==> config.mk <==
export PLATFORM = ihp-sg13g2
export DESIGN_NAME = wb_ctrl_scheduler
export DESIGN_NICKNAME = d
export VERILOG_FILES = /design/src/rtl/wb_ctrl_scheduler.sv
export SDC_FILE = /design/constraint.sdc
export NUM_CORES = 1
export LEC_CHECK = 0
export BUFFER_PORTS_ARGS = -buffer_cell sg13g2_buf_2
export CORE_MARGIN = 20
export CORE_UTILIZATION = 45
export DETAILED_ROUTE_END_ITERATION = 10
export PLACE_DENSITY = 0.69
export REMOVE_ABC_BUFFERS = 1
export SLEW_MARGIN = 0
export SYNTH_ARGS = -nofsm -noshare
export SYNTH_HDL_FRONTEND = slang
export SYNTH_SLANG_ARGS = --single-unit
==> constraint.sdc <==
create_clock -name clk_i -period 1.2 [get_ports clk_i]
set_clock_uncertainty 0.2 [all_clocks]
set_input_delay 0.06 -clock clk_i [delete_from_list [all_inputs] [get_ports clk_i]]
set_output_delay 0.06 -clock clk_i [all_outputs]
set_load 0.02 [all_outputs]
==> src/rtl/wb_ctrl_scheduler.sv <==
// White-balance control sequencer: applies host config at a frame boundary (coefs R/G/B,
// then mode) and issues calibration strobes after a programmable number of frames.
module wb_ctrl_scheduler #(
   parameter int PX_WIDTH    = 10,
   parameter int FRACT_WIDTH = 10,
   parameter int CAL_FRAMES  = 2,
   parameter int SOF_TIMEOUT = 0
) (
   input  logic                            clk_i,
   input  logic                            rst_n_i,
   input  logic                            sof_i,
   input  logic                            cfg_stb_i,
   input  logic [1:0]                      cfg_mode_i,
   input  logic [PX_WIDTH+FRACT_WIDTH-1:0] cfg_r_coef_i,
   input  logic [PX_WIDTH+FRACT_WIDTH-1:0] cfg_g_coef_i,
   input  logic [PX_WIDTH+FRACT_WIDTH-1:0] cfg_b_coef_i,
   input  logic                            cal_req_i,
   output logic                            busy_o,
   output logic                            cal_done_o,
   output logic                            timeout_o,
   output logic [1:0]                      mode_o,
   output logic [1:0]                      man_sel_o,
   output logic [PX_WIDTH+FRACT_WIDTH-1:0] man_coef_o,
   output logic                            man_lock_o,
   output logic                            cal_stb_o,
   output logic [2:0]                      dbg_state_o
);
   // Handshake: all control inputs are single-cycle pulses sampled only in IDLE;
   // pulses arriving while busy_o=1 are dropped, never queued.
   localparam int COEF_WIDTH = PX_WIDTH + FRACT_WIDTH;
   localparam int CF_W       = $clog2(CAL_FRAMES + 1);
   localparam int TO_W       = (SOF_TIMEOUT > 0) ? $clog2(SOF_TIMEOUT + 1) : 1;
   localparam bit TO_EN      = (SOF_TIMEOUT > 0);
   localparam logic [CF_W-1:0] CF_LAST = CF_W'(CAL_FRAMES - 1);
   localparam logic [CF_W-1:0] CF_MAX  = CF_W'(CAL_FRAMES);
   localparam logic [TO_W-1:0] TO_LAST = TO_W'((SOF_TIMEOUT > 0) ? SOF_TIMEOUT - 1 : 0);
   localparam logic [TO_W-1:0] TO_MAX  = TO_W'(SOF_TIMEOUT);
   localparam logic [COEF_WIDTH-1:0] COEF_ONE = COEF_WIDTH'(1) << FRACT_WIDTH;

   typedef enum logic [2:0] {
      S_IDLE     = 3'd0,
      S_WAIT_SOF = 3'd1,
      S_LOAD_R   = 3'd2,
      S_LOAD_G   = 3'd3,
      S_LOAD_B   = 3'd4,
      S_CAL_WAIT = 3'd5,
      S_CAL_STB  = 3'd6
   } state_t;

   state_t                r_state, w_next;
   logic [1:0]            r_sh_mode;
   logic [COEF_WIDTH-1:0] r_sh_r, r_sh_g, r_sh_b;
   logic [CF_W-1:0]       r_frm_cnt;
   logic [TO_W-1:0]       r_to_cnt;
   logic                  r_busy, r_timeout, r_man_lock, r_cal_stb;
   logic [1:0]            r_mode, r_man_sel;
   logic [COEF_WIDTH-1:0] r_man_coef;
   logic                  w_cfg_acc, w_cal_acc, w_in_wait, w_to_hit;

   assign w_cfg_acc = (r_state == S_IDLE) && cfg_stb_i;
   assign w_cal_acc = (r_state == S_IDLE) && !cfg_stb_i && cal_req_i && (r_mode == 2'd3);
   assign w_in_wait = (r_state == S_WAIT_SOF) || (r_state == S_CAL_WAIT);
   // A sof_i in the same cycle as the last counted clock resets the wait, so it wins.
   assign w_to_hit  = TO_EN && w_in_wait && !sof_i && (r_to_cnt == TO_LAST);

   always_comb begin
      w_next = r_state;
      case (r_state)
         S_IDLE: begin
            if (w_cfg_acc)      w_next = S_WAIT_SOF;
            else if (w_cal_acc) w_next = S_CAL_WAIT;
         end
         S_WAIT_SOF: if (sof_i || w_to_hit) w_next = S_LOAD_R;
         S_LOAD_R:   w_next = S_LOAD_G;
         S_LOAD_G:   w_next = S_LOAD_B;
         S_LOAD_B:   w_next = S_IDLE;
         S_CAL_WAIT: begin
            if (w_to_hit)                              w_next = S_IDLE;
            else if (sof_i && (r_frm_cnt == CF_LAST))  w_next = S_CAL_STB;
         end
         S_CAL_STB:  w_next = S_IDLE;
         default:    w_next = S_IDLE;
      endcase
   end

   always_ff @(posedge clk_i or negedge rst_n_i) begin
      if (!rst_n_i) begin
         r_state    <= S_IDLE;
         r_sh_mode  <= 2'd0;
         r_sh_r     <= COEF_ONE;
         r_sh_g     <= COEF_ONE;
         r_sh_b     <= COEF_ONE;
         r_frm_cnt  <= '0;
         r_to_cnt   <= '0;
         r_busy     <= 1'b0;
         r_timeout  <= 1'b0;
         r_man_lock <= 1'b0;
         r_cal_stb  <= 1'b0;
         r_mode     <= 2'd0;
         r_man_sel  <= 2'd0;
         r_man_coef <= '0;
      end else begin
         r_state    <= w_next;
         r_busy     <= (w_next != S_IDLE);
         r_man_lock <= (w_next == S_LOAD_R) || (w_next == S_LOAD_G) || (w_next == S_LOAD_B);
         r_cal_stb  <= (w_next == S_CAL_STB);

         if (w_next == S_LOAD_R) begin
            r_man_sel  <= 2'd0;
            r_man_coef <= r_sh_r;
         end else if (w_next == S_LOAD_G) begin
            r_man_sel  <= 2'd1;
            r_man_coef <= r_sh_g;
         end else if (w_next == S_LOAD_B) begin
            r_man_sel  <= 2'd2;
            r_man_coef <= r_sh_b;
         end

         // Mode changes only after all three coefficients have been written.
         if (r_state == S_LOAD_B) r_mode <= r_sh_mode;

         if (w_cfg_acc) begin
            r_sh_mode <= cfg_mode_i;
            r_sh_r    <= cfg_r_coef_i;
            r_sh_g    <= cfg_g_coef_i;
            r_sh_b    <= cfg_b_coef_i;
         end

         if (w_cfg_acc || w_cal_acc) r_timeout <= 1'b0;
         else if (w_to_hit)          r_timeout <= 1'b1;

         if (w_cfg_acc || w_cal_acc)   r_to_cnt <= '0;
         else if (w_in_wait) begin
            if (sof_i)                 r_to_cnt <= '0;
            else if (r_to_cnt != TO_MAX) r_to_cnt <= r_to_cnt + 1'b1;
         end

         if (w_cal_acc) r_frm_cnt <= '0;
         else if ((r_state == S_CAL_WAIT) && sof_i && (r_frm_cnt != CF_MAX))
            r_frm_cnt <= r_frm_cnt + 1'b1;
      end
   end

   assign busy_o      = r_busy;
   assign cal_done_o  = r_cal_stb;
   assign cal_stb_o   = r_cal_stb;
   assign timeout_o   = r_timeout;
   assign mode_o      = r_mode;
   assign man_sel_o   = r_man_sel;
   assign man_coef_o  = r_man_coef;
   assign man_lock_o  = r_man_lock;
   assign dbg_state_o = r_state;

endmodule

==> results of run 1 <==
## layout make-up
class,instances,share of cell area (%)
sequential,94,44.50
multi-input combinational,206,25.88
timing repair buffer,223,25.18
clock buffer,17,3.784
inverter,7,0.4905
clock inverter,2,0.1051
tie,1,0.07008
## metrics by stage
stage	instance area, um2	setup slack (ns)
2_1_floorplan	7343	-2.072
3_3_place_gp	8725	0.06078
5_1_grt	10360	-0.007475
6_report	10360	0.04998
4_1_cts	10260	0.003543
3_5_place_dp	8725	0.01336
## worst max path at each step
stage / to / slack, ns / cells after the start / start
after floorplan: r_sh_b[0] / -2.07 / 3 / dbg_state_o[0]
after global placement: man_coef_o[13] / 0.06 / 5 / dbg_state_o[1]
final: r_frm_cnt[1] / 0.05 / 5 / dbg_state_o[0]
after CTS: dbg_state_o[0] / 0.004 / 4 / dbg_state_o[0]
after detailed placement: mode_o[0] / 0.01 / 4 / dbg_state_o[2]
after global routing: r_sh_b[18] / -0.007 / 5 / dbg_state_o[0]
## cells by family (layout without fill, tap and decap cells)
logic type	count (synthesis)	after routing	share of synthesized area (%)
flip-flops	94	94	58.98
AND/OR/NAND/NOR	88	88	10.78
multiplexers	83	83	19.29
AO/OA/AOI/OAI	35	35	4.252
buffers and inverters	33	249	6.600
other	1	1	0.09296
## power by group
part / internal (mW) / switching, mW / total [mW]
Combinational: 2.27 / 1.67 / 3.94
Sequential: 6.40 / 0.575 / 6.97
Clock: 1.01 / 0.759 / 1.77
Total: 9.68 / 3.01 / 12.7
## timing repair
item | in CTS | in global routing
pin swaps | 0 | 1
resized for setup | 10 | 9
hold buffers | 66 | 0
hold endpoints to repair | 105 | 0
setup buffers | 0 | 5
endpoints found under the setup margin | 2 | 52
gates cloned | 0 | 0
## per-layer routing
metal / vias up / GRT usage [%] / wire length [um]
Metal5: - / 0 / 0
Metal4: 0 / 0 / 116
Metal3: 25 / 12.33 / 7138
Metal2: 1403 / 16.75 / 7754
Metal1: 1675 / - / -
## cells in the final DEF, fill, tap and decap left out, drive strengths merged
cell         Yosys  final
a21oi            3      3
a221oi           1      1
a22oi            2      2
and2             1      1
and3             1      1
buf             26    174
dfrbpq          94     94
dlygate4sd3      0     66
inv              7      9
mux2            83     83
nand2           23     23
nand2b           4      4
nand3           23     23
nand3b          21     21
nor2             5      5
nor2b            2      2
nor3             2      2
o21ai           29     29
or2              4      4
or3              2      2
tielo            1      1
## registers in the layout (all words and copies together), names as in the netlist
signal / flops
r_sh_b: 20
man_sel_o: 2
cal_done_o: 1
r_sh_mode: 2
man_coef_o: 20
man_lock_o: 1
r_sh_r: 20
r_sh_g: 20
busy_o: 1
r_frm_cnt: 2
mode_o: 2
dbg_state_o: 3
## worst max-delay path, stage by stage, from the launching register on
cell and delay [ns]:
dfrbpq_2 0.22, buf_8 0.09, buf_2 0.11, or3_1 0.18, o21ai_1 0.11, nand3b_1 0.11
==> results_dict.tcl, run 1 <==
set metrics [dict create \
    worst-r2r-setup-slack_ns 0.05 \
    grt_pass1_wl_mm 23.62 \
    start_util_pct 46.19 \
    grt.overflow.total 0 \
    synth_cell_types 27 \
    hpwl_mm 11.33 \
    holdWs_ns 0.07446 \
    die_area_mm2 0.02949 \
    rsz0062_at_grt "true" \
    coreArea_mm2 0.01690 \
    synth_common_cells "dfrbpq_1 (94), mux2_1 (83), o21ai_1 (29), nand2_1 (23), nand3_1 (23)" \
    regArea_mm2 0.004609 \
    reg2reg_from "dbg_state_o[0]" \
    fin_tns_setup_ns 0 \
    crit_path_end_kind "flop" \
    critPathLaunchType "flop" \
    yosys.area.top_type_share_pct 58.98 \
    io_buffers 97 \
    whs_path_depth 3 \
    finalPower_mw 12.68 \
    fin_nets 617 \
    clock_latency_ns 0.34 \
    grt_antenna_before_repair 0 \
    required_ns 1.20 \
    pin_count 99 \
    remaining_drc_errors 0 \
    hp-class "input port to flop" \
    fin_crit_ns 1.150 \
    maxCapViolCount 0 \
    antenna_cells 0 \
    num_rows 34 \
    root_buffer "buf_4" \
    area_growth_pct 32.65 \
    tap_cells 0 \
    die-width_um 171.7 \
    synth_seq_cells 94 \
    fin_crit_sh_pct 95.84 \
    crit_fanout 7 \
    ys.flop_type "dfrbpq_1" \
    max_slew.worst_pin.slew_ns 0.2301 \
    min-delay-start "cfg_g_coef_i[14]" \
    final_util_pct 61.27 \
    cts.sinks 94 \
    powerDensity_mw_per_mm2 1225 \
    yosysSeqAreaShare_pct 58.98 \
    ant_nets 0 \
    failed_checks "fanout limit" \
    status "complete, but fails checks" \
    ys_top_cells_by_area "dfrbpq_1 (59%), mux2_1 (19%), buf_16 (3.5%)" \
    synth.largest_area_cell "dfrbpq_1" \
    grt_pass1_vias 3584 \
    cts_tree "built" \
    drt-initial-drc-count 98 \
    fill_cells 802 \
    max_freq_ghz 0.8696 \
    syn_inst 334 \
    track_usage_pct 7.155 \
    postRouteWirelength_mm 15.01 \
    clk_path_buf_depth 2 \
    maxSlewHeadroom_pct 90.82 \
    vdd_drop_max_v 0.01064 \
    dr.pass1.iters 4 \
    die_y_um 171.7 \
    multi_input_area_mm2 0.002680 \
    crit_arrival_ns 1.15 \
    grt_start_max_net_pins 17 \
    ctsHtreeMaxLevel 4 \
    reg2reg_to "r_frm_cnt[1]" \
    drive_gt1_share_pct 27.27 \
    numCtsBuffers 17 \
    leakage_nw 506.5 \
    avgRoutedWirePerCell_um 27.29 \
    vias 3103 \
    gp_congestion 0.5142 \
    yosys_warnings 1 \
    viasPerCell 5.642 \
    drv_fanout 1 \
    path_clk_slew_ns 0.04 \
    critPathKind "flop to flop" \
    synth_area_mm2 0.007807 \
    synth.avg_cell_area_um2 23.38 \
    yosys.cell_count.top_type "dfrbpq_1" \
    drv_slew 0 \
    hold_end "r_sh_g[14]" \
    hold_violations 0 \
    r2r_cells 5 \
    dp_cells 460 \
    setup_viol 0 \
    fin_cells 550 \
]
No activity file was read; power rests on OpenSTA's default activity.
==> inputs of run 2 (changes only) <==
--- a/config.mk
+++ b/config.mk
@@ -6,10 +6,12 @@
 export NUM_CORES = 1
 export LEC_CHECK = 0
 export BUFFER_PORTS_ARGS = -buffer_cell sg13g2_buf_2
+export CELL_PAD_IN_SITES_DETAIL_PLACEMENT = 1
+export CELL_PAD_IN_SITES_GLOBAL_PLACEMENT = 1
 export CORE_MARGIN = 20
 export CORE_UTILIZATION = 45
 export DETAILED_ROUTE_END_ITERATION = 10
-export PLACE_DENSITY = 0.69
+export PLACE_DENSITY_LB_ADDON = 0.1
 export REMOVE_ABC_BUFFERS = 1
 export SLEW_MARGIN = 0
 export SYNTH_ARGS = -nofsm -noshare
==> results_dict.tcl, run 2 (same netlist as run 1, synthesis figures left out) <==
set metrics [dict create \
    pwr-share-clk_pct 13.8 \
    clock_latency_ns 0.33 \
    start_util_pct 46.19 \
    vdd_drop_max_v 0.02031 \
    grt_start_max_net_pins 17 \
    final_cell_mix "buf_2 (116), dfrbpq_1 (92), mux2_1 (83), dlygate4sd3_1 (66), o21ai_1 (29)" \
    postLayoutCellArea_mm2 0.01044 \
    leakage_nw 453.1 \
    p_int_mw 9.746 \
    remaining_drc_errors 0 \
    coreArea_mm2 0.01690 \
    area_growth_pct 33.77 \
    power_frac_seq_pct 54.4 \
    critPathLaunchType "flop" \
    p_sw_mw 3.085 \
    setup_viol 0 \
    die_y_um 171.7 \
    grt_pass1_vias 3526 \
    cts.sinks 94 \
    holdWs_ns 0.07733 \
    dr.pass1.iters 4 \
    maxCapViolCount 0 \
    die-width_um 171.7 \
    path_clk_slew_ns 0.03 \
    fin_cells 553 \
    pin_count 99 \
    ant_nets 0 \
    power_frac_comb_pct 31.8 \
    grt_antenna_before_repair 0 \
    hpwl_mm 12.17 \
    root_buffer "buf_4" \
    grt_pass1_wl_mm 24.89 \
    grt.overflow.total 0 \
    antenna_cells 0 \
    critPathKind "flop to flop" \
    postRouteWirelength_mm 16.21 \
    crit_arrival_ns 1.15 \
    clk_path_buf_depth 2 \
    place_ws_ns -0.02026 \
    die_area_mm2 0.02949 \
    max_freq_ghz 0.8742 \
    tap_cells 0 \
    drv_slew 0 \
    switching_share_pct 24.04 \
    failed_checks "fanout limit" \
    crit_fanout 8 \
    drive_gt1_share_pct 28.21 \
    viasPerCell 5.665 \
    worst_slack_ns 0.05612 \
    dp_cells 464 \
    hold_violations 0 \
    final_util_pct 61.79 \
    crit_path_end_kind "flop" \
    place_area_mm2 0.008816 \
    max_slew.worst_pin.slew_ns 0.2415 \
    fin_crit_sh_pct 95.32 \
    fill_cells 963 \
    track_usage_pct 7.649 \
    fin_crit_ns 1.144 \
    gp_congestion 0.5155 \
    numCtsBuffers 17 \
    status "complete, but fails checks" \
    avgRoutedWirePerCell_um 29.31 \
    rsz0062_at_grt "false" \
    drt-initial-drc-count 111 \
    num_rows 34 \
    drv_fanout 1 \
    cts_tree "built" \
    powerDensity_mw_per_mm2 1229 \
    vias 3133 \
    maxSlewHeadroom_pct 90.37 \
    final_common_cell "buf_2" \
    io_buffers 97 \
    ctsHtreeMaxLevel 4 \
    hp-class "input port to flop" \
    fin_nets 620 \
    required_ns 1.21 \
]
-- run 2: through the flow --
step	total power, mW	TNS [ns]
floorplan	9.476	-145.54
global placement	10.69	0
detailed placement	10.81	-0.03973
CTS	12.84	0
global route	13.45	0
finish	12.83	0
-- run 2: repair_timing --
action / in CTS / in global routing
gates resized for setup: 12 / 9
pin swaps: 0 / 2
hold buffers: 66 / 0
endpoints found under the setup margin: 8 / 38
hold endpoints to repair: 96 / 0
setup buffers: 0 / 4
-- run 2: worst max-delay path, stage by stage, from the launching register on --
cell	delay [ns]
dfrbpq_1	0.21
buf_1	0.11
nor2b_2	0.19
buf_2	0.18
inv_1	0.05
o21ai_1	0.08
-- run 2: final timing paths --
check                                start             end  depth (start not counted)  slack [ns]
setup / recovery            dbg_state_o[1]    man_sel_o[0]                          5        0.06
hold / removal             cfg_b_coef_i[6]       r_sh_b[6]                          3        0.08
setup reg to reg            dbg_state_o[1]    man_sel_o[0]                          5        0.06
hold reg to reg               man_sel_o[1]    man_sel_o[1]                          2        0.11
max in group asynchronous          rst_n_i  man_coef_o[10]                          4        0.33
min in group asynchronous          rst_n_i      r_sh_b[12]                          2        0.12
-- run 2: cell type report --
type                            count  area, um2  share of cell area [%]
Timing Repair Buffer              226       2694                   25.80
Clock buffer                       17      391.9                   3.753
Multi-Input combinational cell    206       2680                   25.66
Sequential cell                    94       4609                   44.13
Clock inverter                      2      10.89                  0.1042
Inverter                            7      50.80                  0.4864
Tie cell                            1      7.258                 0.06949
-- run 2: power by group through the flow --
stage                     logic [mW]  registers [mW]  clock network (mW)
after floorplan                 2.29            7.18                   0
after global placement          3.69            7.00                   0
after detailed placement        3.77            7.03                   0
after CTS                       4.03            7.00                1.80
after global routing            4.43            7.11                1.91
final                           4.09            6.98                1.77
-- run 2: metal layers --
layer / vias up / track usage (%) / wire length (um)
Metal5: - / 0 / 0
Metal4: 0 / 0 / 47
Metal3: 4 / 11.87 / 7045
Metal2: 1437 / 19.61 / 9117
Metal1: 1692 / - / -
